## src/rtl/pattern_sequencer_if.sv

```systemverilog
// Control and observation bundle between the step sequencer and its driver.
// The master drives rate/mode/step controls; the slave (sequencer) returns the
// step index, per-step/per-cycle strobes and the ping-pong direction for debug.
interface pattern_sequencer_if;
    logic       i_enable;
    logic [1:0] i_mode;
    logic [2:0] i_speed;
    logic       i_step;
    logic [2:0] o_count;
    logic       o_tick;
    logic       o_wrap;
    logic       dbg_dir;

    modport master (
        output i_enable, i_mode, i_speed, i_step,
        input  o_count, o_tick, o_wrap, dbg_dir
    );

    modport slave (
        input  i_enable, i_mode, i_speed, i_step,
        output o_count, o_tick, o_wrap, dbg_dir
    );
endinterface

```

## src/rtl/pattern_sequencer.sv

```systemverilog
// 3-bit step sequencer: programmable-rate prescaler plus forward, reverse,
// ping-pong and hold ordering, with manual single-step while paused.
module pattern_sequencer #(
    parameter int BASE_DIV   = 1000,
    parameter int PRESCALE_W = 24
) (
    input  logic                 i_clk,
    input  logic                 i_rst,
    pattern_sequencer_if.slave   bus
);
    typedef enum logic {
        DIR_UP   = 1'b0,
        DIR_DOWN = 1'b1
    } dir_e;

    localparam logic [1:0] MODE_FWD  = 2'b00;
    localparam logic [1:0] MODE_REV  = 2'b01;
    localparam logic [1:0] MODE_PING = 2'b10;
    localparam logic [1:0] MODE_HOLD = 2'b11;

    logic [PRESCALE_W-1:0] presc_q, presc_d;
    logic [PRESCALE_W-1:0] period;
    logic [2:0]            count_q, count_d;
    logic                  tick_q, tick_d;
    logic                  wrap_q, wrap_d;
    logic                  step_q, step_d;
    dir_e                  dir_q, dir_d;
    dir_e                  eff_dir;
    logic                  run;
    logic                  rate_hit;
    logic                  step_req;
    logic                  adv;

    always_ff @(posedge i_clk) begin
        if (i_rst) begin
            presc_q <= '0;
            count_q <= 3'd0;
            tick_q  <= 1'b0;
            wrap_q  <= 1'b0;
            step_q  <= 1'b0;
            dir_q   <= DIR_UP;
        end else begin
            presc_q <= presc_d;
            count_q <= count_d;
            tick_q  <= tick_d;
            wrap_q  <= wrap_d;
            step_q  <= step_d;
            dir_q   <= dir_d;
        end
    end

    always_comb begin
        period   = PRESCALE_W'(BASE_DIV) << bus.i_speed;
        run      = bus.i_enable && (bus.i_mode != MODE_HOLD);
        // >= rather than == so a mid-count speed-up fires at once instead of wrapping
        rate_hit = run && (presc_q >= (period - PRESCALE_W'(1)));
        step_req = bus.i_step && !step_q && !bus.i_enable && (bus.i_mode != MODE_HOLD);
        adv      = rate_hit || step_req;

        presc_d = '0;
        if (run && !rate_hit) begin
            presc_d = presc_q + PRESCALE_W'(1);
        end

        step_d  = bus.i_step;
        count_d = count_q;
        dir_d   = dir_q;
        tick_d  = adv;
        wrap_d  = 1'b0;

        // Endpoints force the bounce; elsewhere the stored direction is kept
        if (count_q == 3'd0) begin
            eff_dir = DIR_UP;
        end else if (count_q == 3'd7) begin
            eff_dir = DIR_DOWN;
        end else begin
            eff_dir = dir_q;
        end

        if (adv) begin
            case (bus.i_mode)
                MODE_FWD: begin
                    count_d = count_q + 3'd1;
                    wrap_d  = (count_q == 3'd7);
                end
                MODE_REV: begin
                    count_d = count_q - 3'd1;
                    wrap_d  = (count_q == 3'd0);
                end
                MODE_PING: begin
                    dir_d = eff_dir;
                    if (eff_dir == DIR_UP) begin
                        count_d = count_q + 3'd1;
                    end else begin
                        count_d = count_q - 3'd1;
                        wrap_d  = (count_q == 3'd1);
                    end
                end
                default: begin
                    count_d = count_q;
                end
            endcase
        end
    end

    assign bus.o_count = count_q;
    assign bus.o_tick  = tick_q;
    assign bus.o_wrap  = wrap_q;
    assign bus.dbg_dir = dir_q;
endmodule

```

## src/flat_wrapper.sv

```systemverilog
// flat-port wrapper written by rule: the top's interface ports become plain ports
module pattern_sequencer_flat 
#(
    parameter int BASE_DIV   = 1000,
    parameter int PRESCALE_W = 24
)
  (i_clk, i_rst, bus_i_enable, bus_i_mode, bus_i_speed, bus_i_step, bus_o_count, bus_o_tick, bus_o_wrap, bus_dbg_dir);
  pattern_sequencer_if bus_i ();
  input  logic i_clk;
  input  logic i_rst;
  input wire logic [$bits(bus_i.i_enable)-1:0] bus_i_enable;
  input wire logic [$bits(bus_i.i_mode)-1:0] bus_i_mode;
  input wire logic [$bits(bus_i.i_speed)-1:0] bus_i_speed;
  input wire logic [$bits(bus_i.i_step)-1:0] bus_i_step;
  output wire logic [$bits(bus_i.o_count)-1:0] bus_o_count;
  output wire logic [$bits(bus_i.o_tick)-1:0] bus_o_tick;
  output wire logic [$bits(bus_i.o_wrap)-1:0] bus_o_wrap;
  output wire logic [$bits(bus_i.dbg_dir)-1:0] bus_dbg_dir;
  assign bus_i.i_enable = bus_i_enable;
  assign bus_i.i_mode = bus_i_mode;
  assign bus_i.i_speed = bus_i_speed;
  assign bus_i.i_step = bus_i_step;
  assign bus_o_count = bus_i.o_count;
  assign bus_o_tick = bus_i.o_tick;
  assign bus_o_wrap = bus_i.o_wrap;
  assign bus_dbg_dir = bus_i.dbg_dir;
  pattern_sequencer #(.BASE_DIV(BASE_DIV), .PRESCALE_W(PRESCALE_W)) u_core (.i_clk(i_clk), .i_rst(i_rst), .bus(bus_i));
endmodule
```

## config.mk

```make
export PLATFORM = asap7
export DESIGN_NAME = pattern_sequencer_flat
export DESIGN_NICKNAME = d
export VERILOG_FILES = /design/src/rtl/pattern_sequencer_if.sv /design/src/rtl/pattern_sequencer.sv /design/src/flat_wrapper.sv
export SDC_FILE = /design/constraint.sdc
export NUM_CORES = 1
export LEC_CHECK = 0
export BUFFER_PORTS_ARGS = -buffer_cell BUFx3_ASAP7_75t_R
export CORE_MARGIN = 1
export CORE_UTILIZATION = 45
export CORNER = BC
export CTS_CLUSTER_DIAMETER = 25
export CTS_CLUSTER_SIZE = 12
export DETAILED_ROUTE_END_ITERATION = 12
export PLACE_DENSITY = 0.77
export RECOVER_POWER = 25
export SLEW_MARGIN = 20
export SYNTH_ARGS = -nofsm -noshare
export SYNTH_HDL_FRONTEND = slang
export SYNTH_SLANG_ARGS = --single-unit
```

## constraint.sdc

```tcl
# times in ps, capacitances in fF
create_clock -name i_clk -period 625 [get_ports i_clk]
set_input_delay 0 -clock i_clk [delete_from_list [all_inputs] [get_ports i_clk]]
set_output_delay 0 -clock i_clk [all_outputs]
set_load 1 [all_outputs]
```

==> results.tsv, run 1 <==
metric	value	unit
share of layout cells above drive strength 1	33.77	%
DR DRC count	0	
WS Path Type	flip-flop to flip-flop	
M3 Usage GRT	10.82	%
Pins Over Slew Limit	0	
Hold Path Class	primary input to flip-flop	
number of buffers created by CTS	5	
per-cell routed wire length	1.347	um
CP max-delay cell	DFFHQNx1	
Post-synth top cells	31 x DFFHQNx1, 20 x AND3x1, 19 x INVx1	
Initial Utilization	46.83	%
placed cell areas	27.54	sq um
Std-Cell Rows	27	
gpl congestion	0.4973	
io pins	15	
Synth cell types	35	
Antenna Nets Post-Route	0	
cell area after synthesis	25.44	sq um
M2 Use GR	12.54	%
asr flop ratio synth	0	%
final-stage net count	239	
Critical Path Start Type	flip-flop	
Vias	1805	
FF-to-FF path depth	8	
pwr dens	5331	nW/um^2
gr ovfl total	0	
Die Wd	9.519	um
Routed WL	384	um
Clock transition at path regs	22	ps
CTS tree	built	
RSZ-0062 raised after global routing	no	
Worst Tran Pin Value	56.81	ps
vias in the first global route	1606	
drt pass-1 iters	3	
Max Fclk	3565	MHz
CTS H-tree lvls	2	
# fillers	297	
CP cell instances	OR4x1 > OR3x1 > OR2x2 > OR4x1 > OR5x1 > OR2x2 > NAND2x1 > AND2x4	
Setup violations, final	0	
Vias/cell	6.333	
maximum capacitance violations	0	
hpwl dp	286	um
GR Util All Layers	5.550	%
Synth area leader	DFFHQNx1	
DIE AREA	90.61	sq um
Root Buffer	BUFx2	
flops & latches, synth	31	
outcome	completed	
most common cell in the synthesized netlist	DFFHQNx1	
initial DRC count	69	
Die Ht	9.519	um
peak per-stage delay on the critical path	51	ps
Core ar.	54.33	sq um
Final Hold Fails	0	
M4 GRT Util	1.470	%
Skew-Pair Late Insertion Delay	36	ps
Top Usage Layer GRT	M2	
Max VDD drop	1228	uV
setup_tns	0	ps
Worst Skew	2.992	ps
clk sinks	31	
fin crit share	44.88	%
post-synthesis area per instance	0.1241	sq um
port bufs	14	
Leak	17.71	nW
first-pass GRT wire length	650	um
fin area	28.88	sq um
Worst Path Arrival	309	ps
Synthesis Warnings	1	
n_diodes	0	
WHS Path Cells	4	
number of gates resized after CTS	0	
Slew Limit Headroom	82.25	%
Top FF cell, synth	DFFHQNx1	
register area share after synthesis	35.53	%
Syn Inst Count	205	
Crit path required time	654	ps
largest cells by area after synthesis	DFFHQNx1 36%, AND3x1 6.9%, AO21x1 6.2%, NAND2x1 5.8%, OR3x1 5.5%	
Worst setup EP type	flip-flop	
Area Overhead vs Synth	13.52	%
CTS max path bufs	2	
Critical Path Fanout Max	5	
Yosys top cell area share	35.53	%
Tmin final	280.5	ps
largest net degree at the start of global routing	21	
## cells in the final DEF (no fill, tap or decap), types with 5 or more instances in the layout
master	count
OR3x1	16
OR2x2	9
BUFx2	21
DFFHQNx1	31
OR4x1	5
INVx1	19
AND2x2	5
AO21x1	18
BUFx3	7
OA21x2	11
NAND2x1	17
OAI21x1	5
AND3x1	20
TIELOx1	7
## cell type report
class | instances | area (sq um) | share of cell area [%]
clock buffer | 7 | 0.7144 | 2.473
sequential | 31 | 9.040 | 31.30
timing repair buffer | 23 | 1.779 | 6.159
inverter | 20 | 0.9040 | 3.130
tie | 7 | 0.3062 | 1.060
multi-input combinational | 142 | 14.49 | 50.18
tap | 54 | 1.575 | 5.452
clock inverter | 1 | 0.07290 | 0.2524
## logic make-up (layout without fill, tap and decap cells)
logic type / count (synthesis) / count (layout) / synth area share [%]
xor gates and xnor gates: 6 / 6 / 3.782
adders and majority gates: 1 / 1 / 0.5158
buffers and inverters: 31 / 51 / 7.335
AOI/OAI and AO/OA: 51 / 51 / 22.01
DFF: 31 / 31 / 35.53
other: 1 / 7 / 0.1719
and+or+nand+nor: 84 / 84 / 30.66
## stage by stage
stage / worst slack (ps) / util (%) / cells / total power, mW / hold WS, ps
2_1_floorplan: 353.1 / - / 211 / 0.09943 / -4.735
3_3_place_gp: 346.1 / 50.70 / 268 / 0.1038 / 9.750
3_5_place_dp: 342.0 / 50.70 / 268 / 0.1039 / 10.35
4_1_cts: 345.2 / 53.35 / 285 / 0.1552 / 2.896
5_1_grt: 335.9 / 53.17 / 285 / 0.1583 / 3.950
6_report: 344.5 / 53.17 / 285 / 0.1540 / 4.342
## where the power goes
part           internal, mW  switching (mW)
sequential           0.0763         0.00213
combinational        0.0119          0.0115
clock                0.0262          0.0259
## worst paths after layout
path,startpoint,endpoint,slack (ps)
worst max-delay path,u_core.presc_q[0],u_core.presc_q[16],344
worst min-delay path,bus_i_mode[1],u_core.presc_q[1],4
worst max register to register,u_core.presc_q[0],u_core.presc_q[16],344
worst min register to register,u_core.presc_q[3],u_core.presc_q[3],47
## worst max-delay path, delay by kind of cell (launching register included)
kind | cells | cell delay [ps]
DFF | 1 | 51
and+or+nand+nor | 8 | 221
## sequential cells by signal, indices dropped and copies added, names as in the netlist
register,flops
u_core.presc_q,24
u_core.bus.o_count,3
u_core.bus.dbg_dir,1
u_core.bus.o_tick,1
u_core.bus.o_wrap,1
u_core.step_q,1
## metal layers
metal | share of wire (%) | routed length, um
M4 | 6.0 | 23
M2 | 40 | 154
M6 | 0 | 0
M3 | 49 | 190
M7 | 0 | 0
M5 | 3.9 | 15
## timing repair
action,CTS,global route
hold buffers,9,0
setup endpoints to repair,0,0
setup buffers,0,0
hold endpoints to repair,7,0
Note: power is estimated with default switching activity, not from simulation.
==> inputs of run 2 (changes only) <==
--- a/config.mk
+++ b/config.mk
@@ -5,6 +5,7 @@
 export SDC_FILE = /design/constraint.sdc
 export NUM_CORES = 1
 export LEC_CHECK = 0
+export ABC_AREA = 1
 export BUFFER_PORTS_ARGS = -buffer_cell BUFx3_ASAP7_75t_R
 export CORE_MARGIN = 1
 export CORE_UTILIZATION = 45
@@ -12,7 +13,7 @@
 export CTS_CLUSTER_DIAMETER = 25
 export CTS_CLUSTER_SIZE = 12
 export DETAILED_ROUTE_END_ITERATION = 12
-export PLACE_DENSITY = 0.77
+export PLACE_DENSITY = 0.78
 export RECOVER_POWER = 25
 export SLEW_MARGIN = 20
 export SYNTH_ARGS = -nofsm -noshare
==> constraint.sdc (replaced) <==
# times in ps, capacitances in fF
create_clock -name i_clk -period 241 [get_ports i_clk]
set_input_delay 0 -clock i_clk [delete_from_list [all_inputs] [get_ports i_clk]]
set_output_delay 0 -clock i_clk [all_outputs]
set_load 1 [all_outputs]
==> results.tsv, run 2 <==
metric	value	unit
Root Buffer	BUFx2	
Setup violations, final	0	
Synth cell types	32	
CTS max path bufs	2	
Synthesis Warnings	1	
Die Ht	10.36	um
DR DRC count	0	
Skew-Pair Late Insertion Delay	40	ps
Core ar.	67.36	sq um
CTS tree	built	
flops & latches, synth	31	
Pins Over Slew Limit	0	
Critical Path Start Type	flip-flop	
final-stage net count	319	
gpl congestion	0.5321	
CP max-delay cell	DFFHQNx1	
Tmin final	224.6	ps
outcome	completed	
WS Path Type	flip-flop to flip-flop	
Initial Utilization	46.73	%
DIE AREA	107.4	sq um
cell area after synthesis	31.48	sq um
share of layout cells above drive strength 1	29.58	%
Setup WS pre-CTS	6.692	ps
Worst Path Arrival	256	ps
Largest Register	u_core.presc_q	
Max VDD drop	3731	uV
Vias/cell	5.628	
Area Overhead vs Synth	19.18	%
top cell family by delay on the critical path	simple AND/OR/NAND/NOR gates	
Buf+Inv Stages, Crit Path	1	
Post-synth top cells	42 x INVx1, 42 x NAND2x1, 31 x DFFHQNx1, 31 x NOR2x1, 18 x OAI21x1	
Critical Path Fanout Max	11	
Top FF cell, synth	DFFHQNx1	
fin crit share	93.21	%
commonest non-fill, non-tap cells in the layout	42 x INVx1, 42 x NAND2x1, 31 x NOR2x1, 31 x DFFHQNx1, 24 x BUFx3	
Synth area leader	DFFHQNx1	
peak per-stage delay on the critical path	49	ps
Worst setup EP type	flip-flop	
register area share after synthesis	28.72	%
initial DRC count	28	
io pins	15	
CP cell instances	XOR2x2 > NOR2x1 > NAND2x2 > NOR2x1 > OR2x2 > OAI21x1 > NAND2x2 > NOR2x2 > BUFx6f > AND3x4	
max FFs per register	24	
Crit path required time	272	ps
asr flop ratio synth	0	%
Slew Limit Headroom	83.92	%
clk sinks	31	
Std-Cell Rows	30	
Clock transition at path regs	27	ps
post-synthesis area per instance	0.1206	sq um
Vias	2088	
pwr dens	13240	nW/um^2
Antenna Nets Post-Route	0	
Worst Skew	4.394	ps
n_diodes	0	
maximum capacitance violations	0	
gr ovfl total	0	
worst setup margin	16.37	ps
largest net degree at the start of global routing	15	
number of buffers created by CTS	5	
Worst Tran Pin Value	51.45	ps
hpwl dp	379.7	um
Max Fclk	4452	MHz
setup_tns	0	ps
largest cells by area after synthesis	DFFHQNx1 29%, NAND2x1 12%, NOR2x1 8.6%, OAI21x1 6.7%, INVx1 5.8%	
first-pass GRT wire length	803	um
vias in the first global route	2019	
Leak	24.33	nW
CTS H-tree lvls	2	
number of gates resized after CTS	0	
per-cell routed wire length	1.256	um
GR Util All Layers	5.616	%
RSZ-0062 raised after global routing	no	
Final Hold Fails	0	
Routed WL	466	um
Die Wd	10.36	um
Yosys top cell area share	28.72	%
Syn Inst Count	261	
port bufs	14	
drt pass-1 iters	4	
Hold Path Class	primary input to flip-flop	
[run 2: final timing paths]
| kind | slack [ps] | to | cells past startpoint | from |
|---|---|---|---|---|
| worst max-delay path | 16 | u_core.presc_q[4] | 10 | u_core.presc_q[15] |
| worst max register to register | 16 | u_core.presc_q[4] | 10 | u_core.presc_q[15] |
| worst min register to register | 43 | u_core.presc_q[16] | 1 | u_core.presc_q[16] |
| worst min-delay path | 2 | u_core.bus.o_wrap | 5 | bus_i_mode[1] |
[run 2: logic make-up (layout without fill, tap and decap cells)]
| kind of cell | count (synthesis) | after routing | share of synthesized area, % |
|---|---|---|---|
| simple gates | 128 | 128 | 42.75 |
| buf+inv | 52 | 96 | 9.217 |
| compound gates | 41 | 41 | 15.05 |
| flops | 31 | 31 | 28.72 |
| xor+xnor | 8 | 8 | 4.122 |
| other cells | 1 | 7 | 0.1390 |
[run 2: per-layer routing]
| layer | track usage [%] | routed length [um] | vias to the layer above |
|---|---|---|---|
| M1 | - | - | 909 |
| M2 | 11.39 | 188 | 1116 |
| M3 | 11.82 | 243 | 44 |
| M4 | 1.636 | 14 | 19 |
| M5 | 2.360 | 19 | 0 |
| M6 | 0 | 0 | 0 |
| M7 | 0 | 0 | - |
[run 2: layout make-up]
class	count	area, sq um
clock buffer	7	1.239
inverter	45	2.012
tie	7	0.3062
sequential	31	9.040
clock inverter	1	0.1166
multi-input combinational	177	19.49
fill	354	29.85
timing repair buffer	43	3.558
tap	60	1.750
[run 2: metrics by stage]
| stage | util (%) | total power [mW] | hold WS [ps] | std cells | area [sq um] |
|---|---|---|---|---|---|
| after global placement | 52.03 | 0.2755 | 11.48 | 348 | 35.05 |
| after floorplan | - | 0.2652 | 2.153 | 267 | 31.74 |
| after global routing | 55.69 | 0.5072 | 2.799 | 371 | 37.51 |
| after CTS | 55.35 | 0.4994 | 1.845 | 368 | 37.28 |
| after detailed placement | 52.03 | 0.2761 | 11.81 | 348 | 35.05 |
| final | 55.69 | 0.4966 | 2.067 | 371 | 37.51 |
[run 2: worst register-to-register path: cells and delay by family (launching register included)]
kind	cells	stage delay, ps
flip-flops	1	49
buffers and inverters	1	19
AND/OR/NAND/NOR	7	104
AO/OA/AOI/OAI	1	15
XOR/XNOR	1	30
[run 2: timing repair]
item	in CTS	in global routing
setup buffers	0	3
endpoints found under the setup margin	0	3
endpoints found under the hold margin	7	0
hold buffers	12	0
[run 2: power by group]
| part | internal [mW] | switching [mW] | total (mW) |
|---|---|---|---|
| clock network | 0.142 | 0.0825 | 0.225 |
| logic | 0.0302 | 0.0407 | 0.0709 |
| registers | 0.196 | 0.00439 | 0.201 |
==> inputs of run 3 (changes only) <==
--- a/config.mk
+++ b/config.mk
@@ -11,10 +11,10 @@
 export CORE_UTILIZATION = 45
 export CORNER = BC
 export CTS_CLUSTER_DIAMETER = 25
-export CTS_CLUSTER_SIZE = 12
 export DETAILED_ROUTE_END_ITERATION = 12
 export PLACE_DENSITY = 0.78
 export RECOVER_POWER = 25
+export REMOVE_ABC_BUFFERS = 1
 export SLEW_MARGIN = 20
 export SYNTH_ARGS = -nofsm -noshare
 export SYNTH_HDL_FRONTEND = slang
==> results.tsv, run 3 (same netlist as run 2, synthesis figures left out) <==
metric	value	unit
outcome	completed	
Worst Path Arrival	253	ps
hpwl dp	373.5	um
Die Wd	10.36	um
Largest Register	u_core.presc_q	
Leak	23.05	nW
number of buffers created by CTS	5	
Clock transition at path regs	25	ps
first-pass GRT wire length	812	um
CTS H-tree lvls	2	
maximum capacitance violations	0	
Max Fclk	4502	MHz
Skew-Pair Late Insertion Delay	38	ps
WS Path Type	flip-flop to flip-flop	
Hold Path Class	primary input to flip-flop	
final-stage net count	313	
drt pass-1 iters	2	
CTS max path bufs	2	
port bufs	14	
fin crit share	92.16	%
Critical Path Start Type	flip-flop	
post-layout util	54.16	%
initial DRC count	21	
Routed WL	447	um
clk sinks	31	
# fillers	370	
RSZ-0062 raised after global routing	no	
Critical Path Fanout Max	12	
Vias/cell	5.526	
gr ovfl total	0	
Root Buffer	BUFx2	
hold_ws	1.927	ps
n_diodes	0	
Pins Over Slew Limit	0	
DIE AREA	107.4	sq um
largest net degree at the start of global routing	15	
Initial Utilization	46.73	%
Slew Limit Headroom	83.82	%
Antenna Nets Post-Route	0	
Max VDD drop	2416	uV
pwr dens	11270	nW/um^2
Setup violations, final	0	
Core ar.	67.36	sq um
number of gates resized after CTS	0	
Std-Cell Rows	30	
CTS tree	built	
share of layout cells above drive strength 1	28.20	%
Worst Tran Pin Value	51.78	ps
per-cell routed wire length	1.225	um
Setup WS pre-CTS	8.005	ps
Area Overhead vs Synth	15.89	%
gpl congestion	0.5244	
commonest non-fill, non-tap cells in the layout	42 x INVx1, 42 x NAND2x1, 31 x NOR2x1, 31 x DFFHQNx1, 23 x BUFx2	
max FFs per register	24	
Crit path required time	271	ps
worst setup margin	18.89	ps
io pins	15	
Worst setup EP type	flip-flop	
GR Util All Layers	5.670	%
Final Hold Fails	0	
vias in the first global route	2034	
DR DRC count	0	
Tmin final	222.1	ps
Worst Skew	3.134	ps
Die Ht	10.36	um
Vias	2017	
[run 3: cell count changes in the layout (fill, tap and decap cells not counted)]
cell,change
INVx6,-1
BUFx24,-2
BUFx4f,+1
BUFx12,+1
BUFx3,-7
BUFx6f,+1
INVx3,+1
[run 3: where the power goes]
group	leakage, nW	switching [mW]	total (mW)	internal [mW]
sequential	4.99	0.00440	0.201	0.196
combinational	17.5	0.0401	0.0699	0.0298
clock	0.582	0.0723	0.140	0.0680
total	23.1	0.117	0.411	0.294
[run 3: final cells by class]
class                      count  area, sq um  share of cell area (%)
clock buffer                   7       0.7144                   1.958
clock inverter                 1      0.07290                  0.1998
inverter                      45        2.012                   5.516
multi-input combinational    177        19.49                   53.44
sequential                    31        9.040                   24.78
tap                           60        1.750                   4.796
tie                            7       0.3062                  0.8393
timing repair buffer          37        3.091                   8.473
[run 3: stage by stage]
step	setup TNS (ps)	power, mW	instance area (sq um)	std cells
after global routing	0	0.4222	36.48	365
after CTS	0	0.4134	36.29	363
after floorplan	-0.4610	0.2584	30.85	260
final	0	0.4109	36.48	365
after detailed placement	0	0.2758	34.70	344
after global placement	0	0.2753	34.70	344
[run 3: what timing repair did]
action,4_1_cts,5_1_grt
hold endpoints to repair,7,0
setup buffers,0,2
endpoints found under the setup margin,0,1
hold buffers,11,0
[run 3: path summary, 6_finish.rpt]
| check | from | to | slack [ps] | cells past startpoint |
|---|---|---|---|---|
| worst max-delay path | u_core.presc_q[15] | u_core.presc_q[8] | 19 | 10 |
| worst min-delay path | bus_i_mode[1] | u_core.bus.o_wrap | 2 | 5 |
| worst max register to register | u_core.presc_q[15] | u_core.presc_q[8] | 19 | 10 |
| worst min register to register | u_core.presc_q[16] | u_core.presc_q[16] | 42 | 1 |
[run 3: layer usage]
metal	GRT usage (%)	routed length (um)
M5	2.205	15
M6	0	0
M2	12.25	185
M4	1.822	23
M3	11.30	223
M7	0	0
[run 3: critical path, stage by stage, from the launching register on]
cell	delay, ps
DFFHQNx1	48
XOR2x2	30
NOR2x1	12
NAND2x2	17
NOR2x1	11
OR2x2	18
OAI21x1	15
NAND2x2	9
NOR2x2	10
BUFx6f	18
AND3x4	21
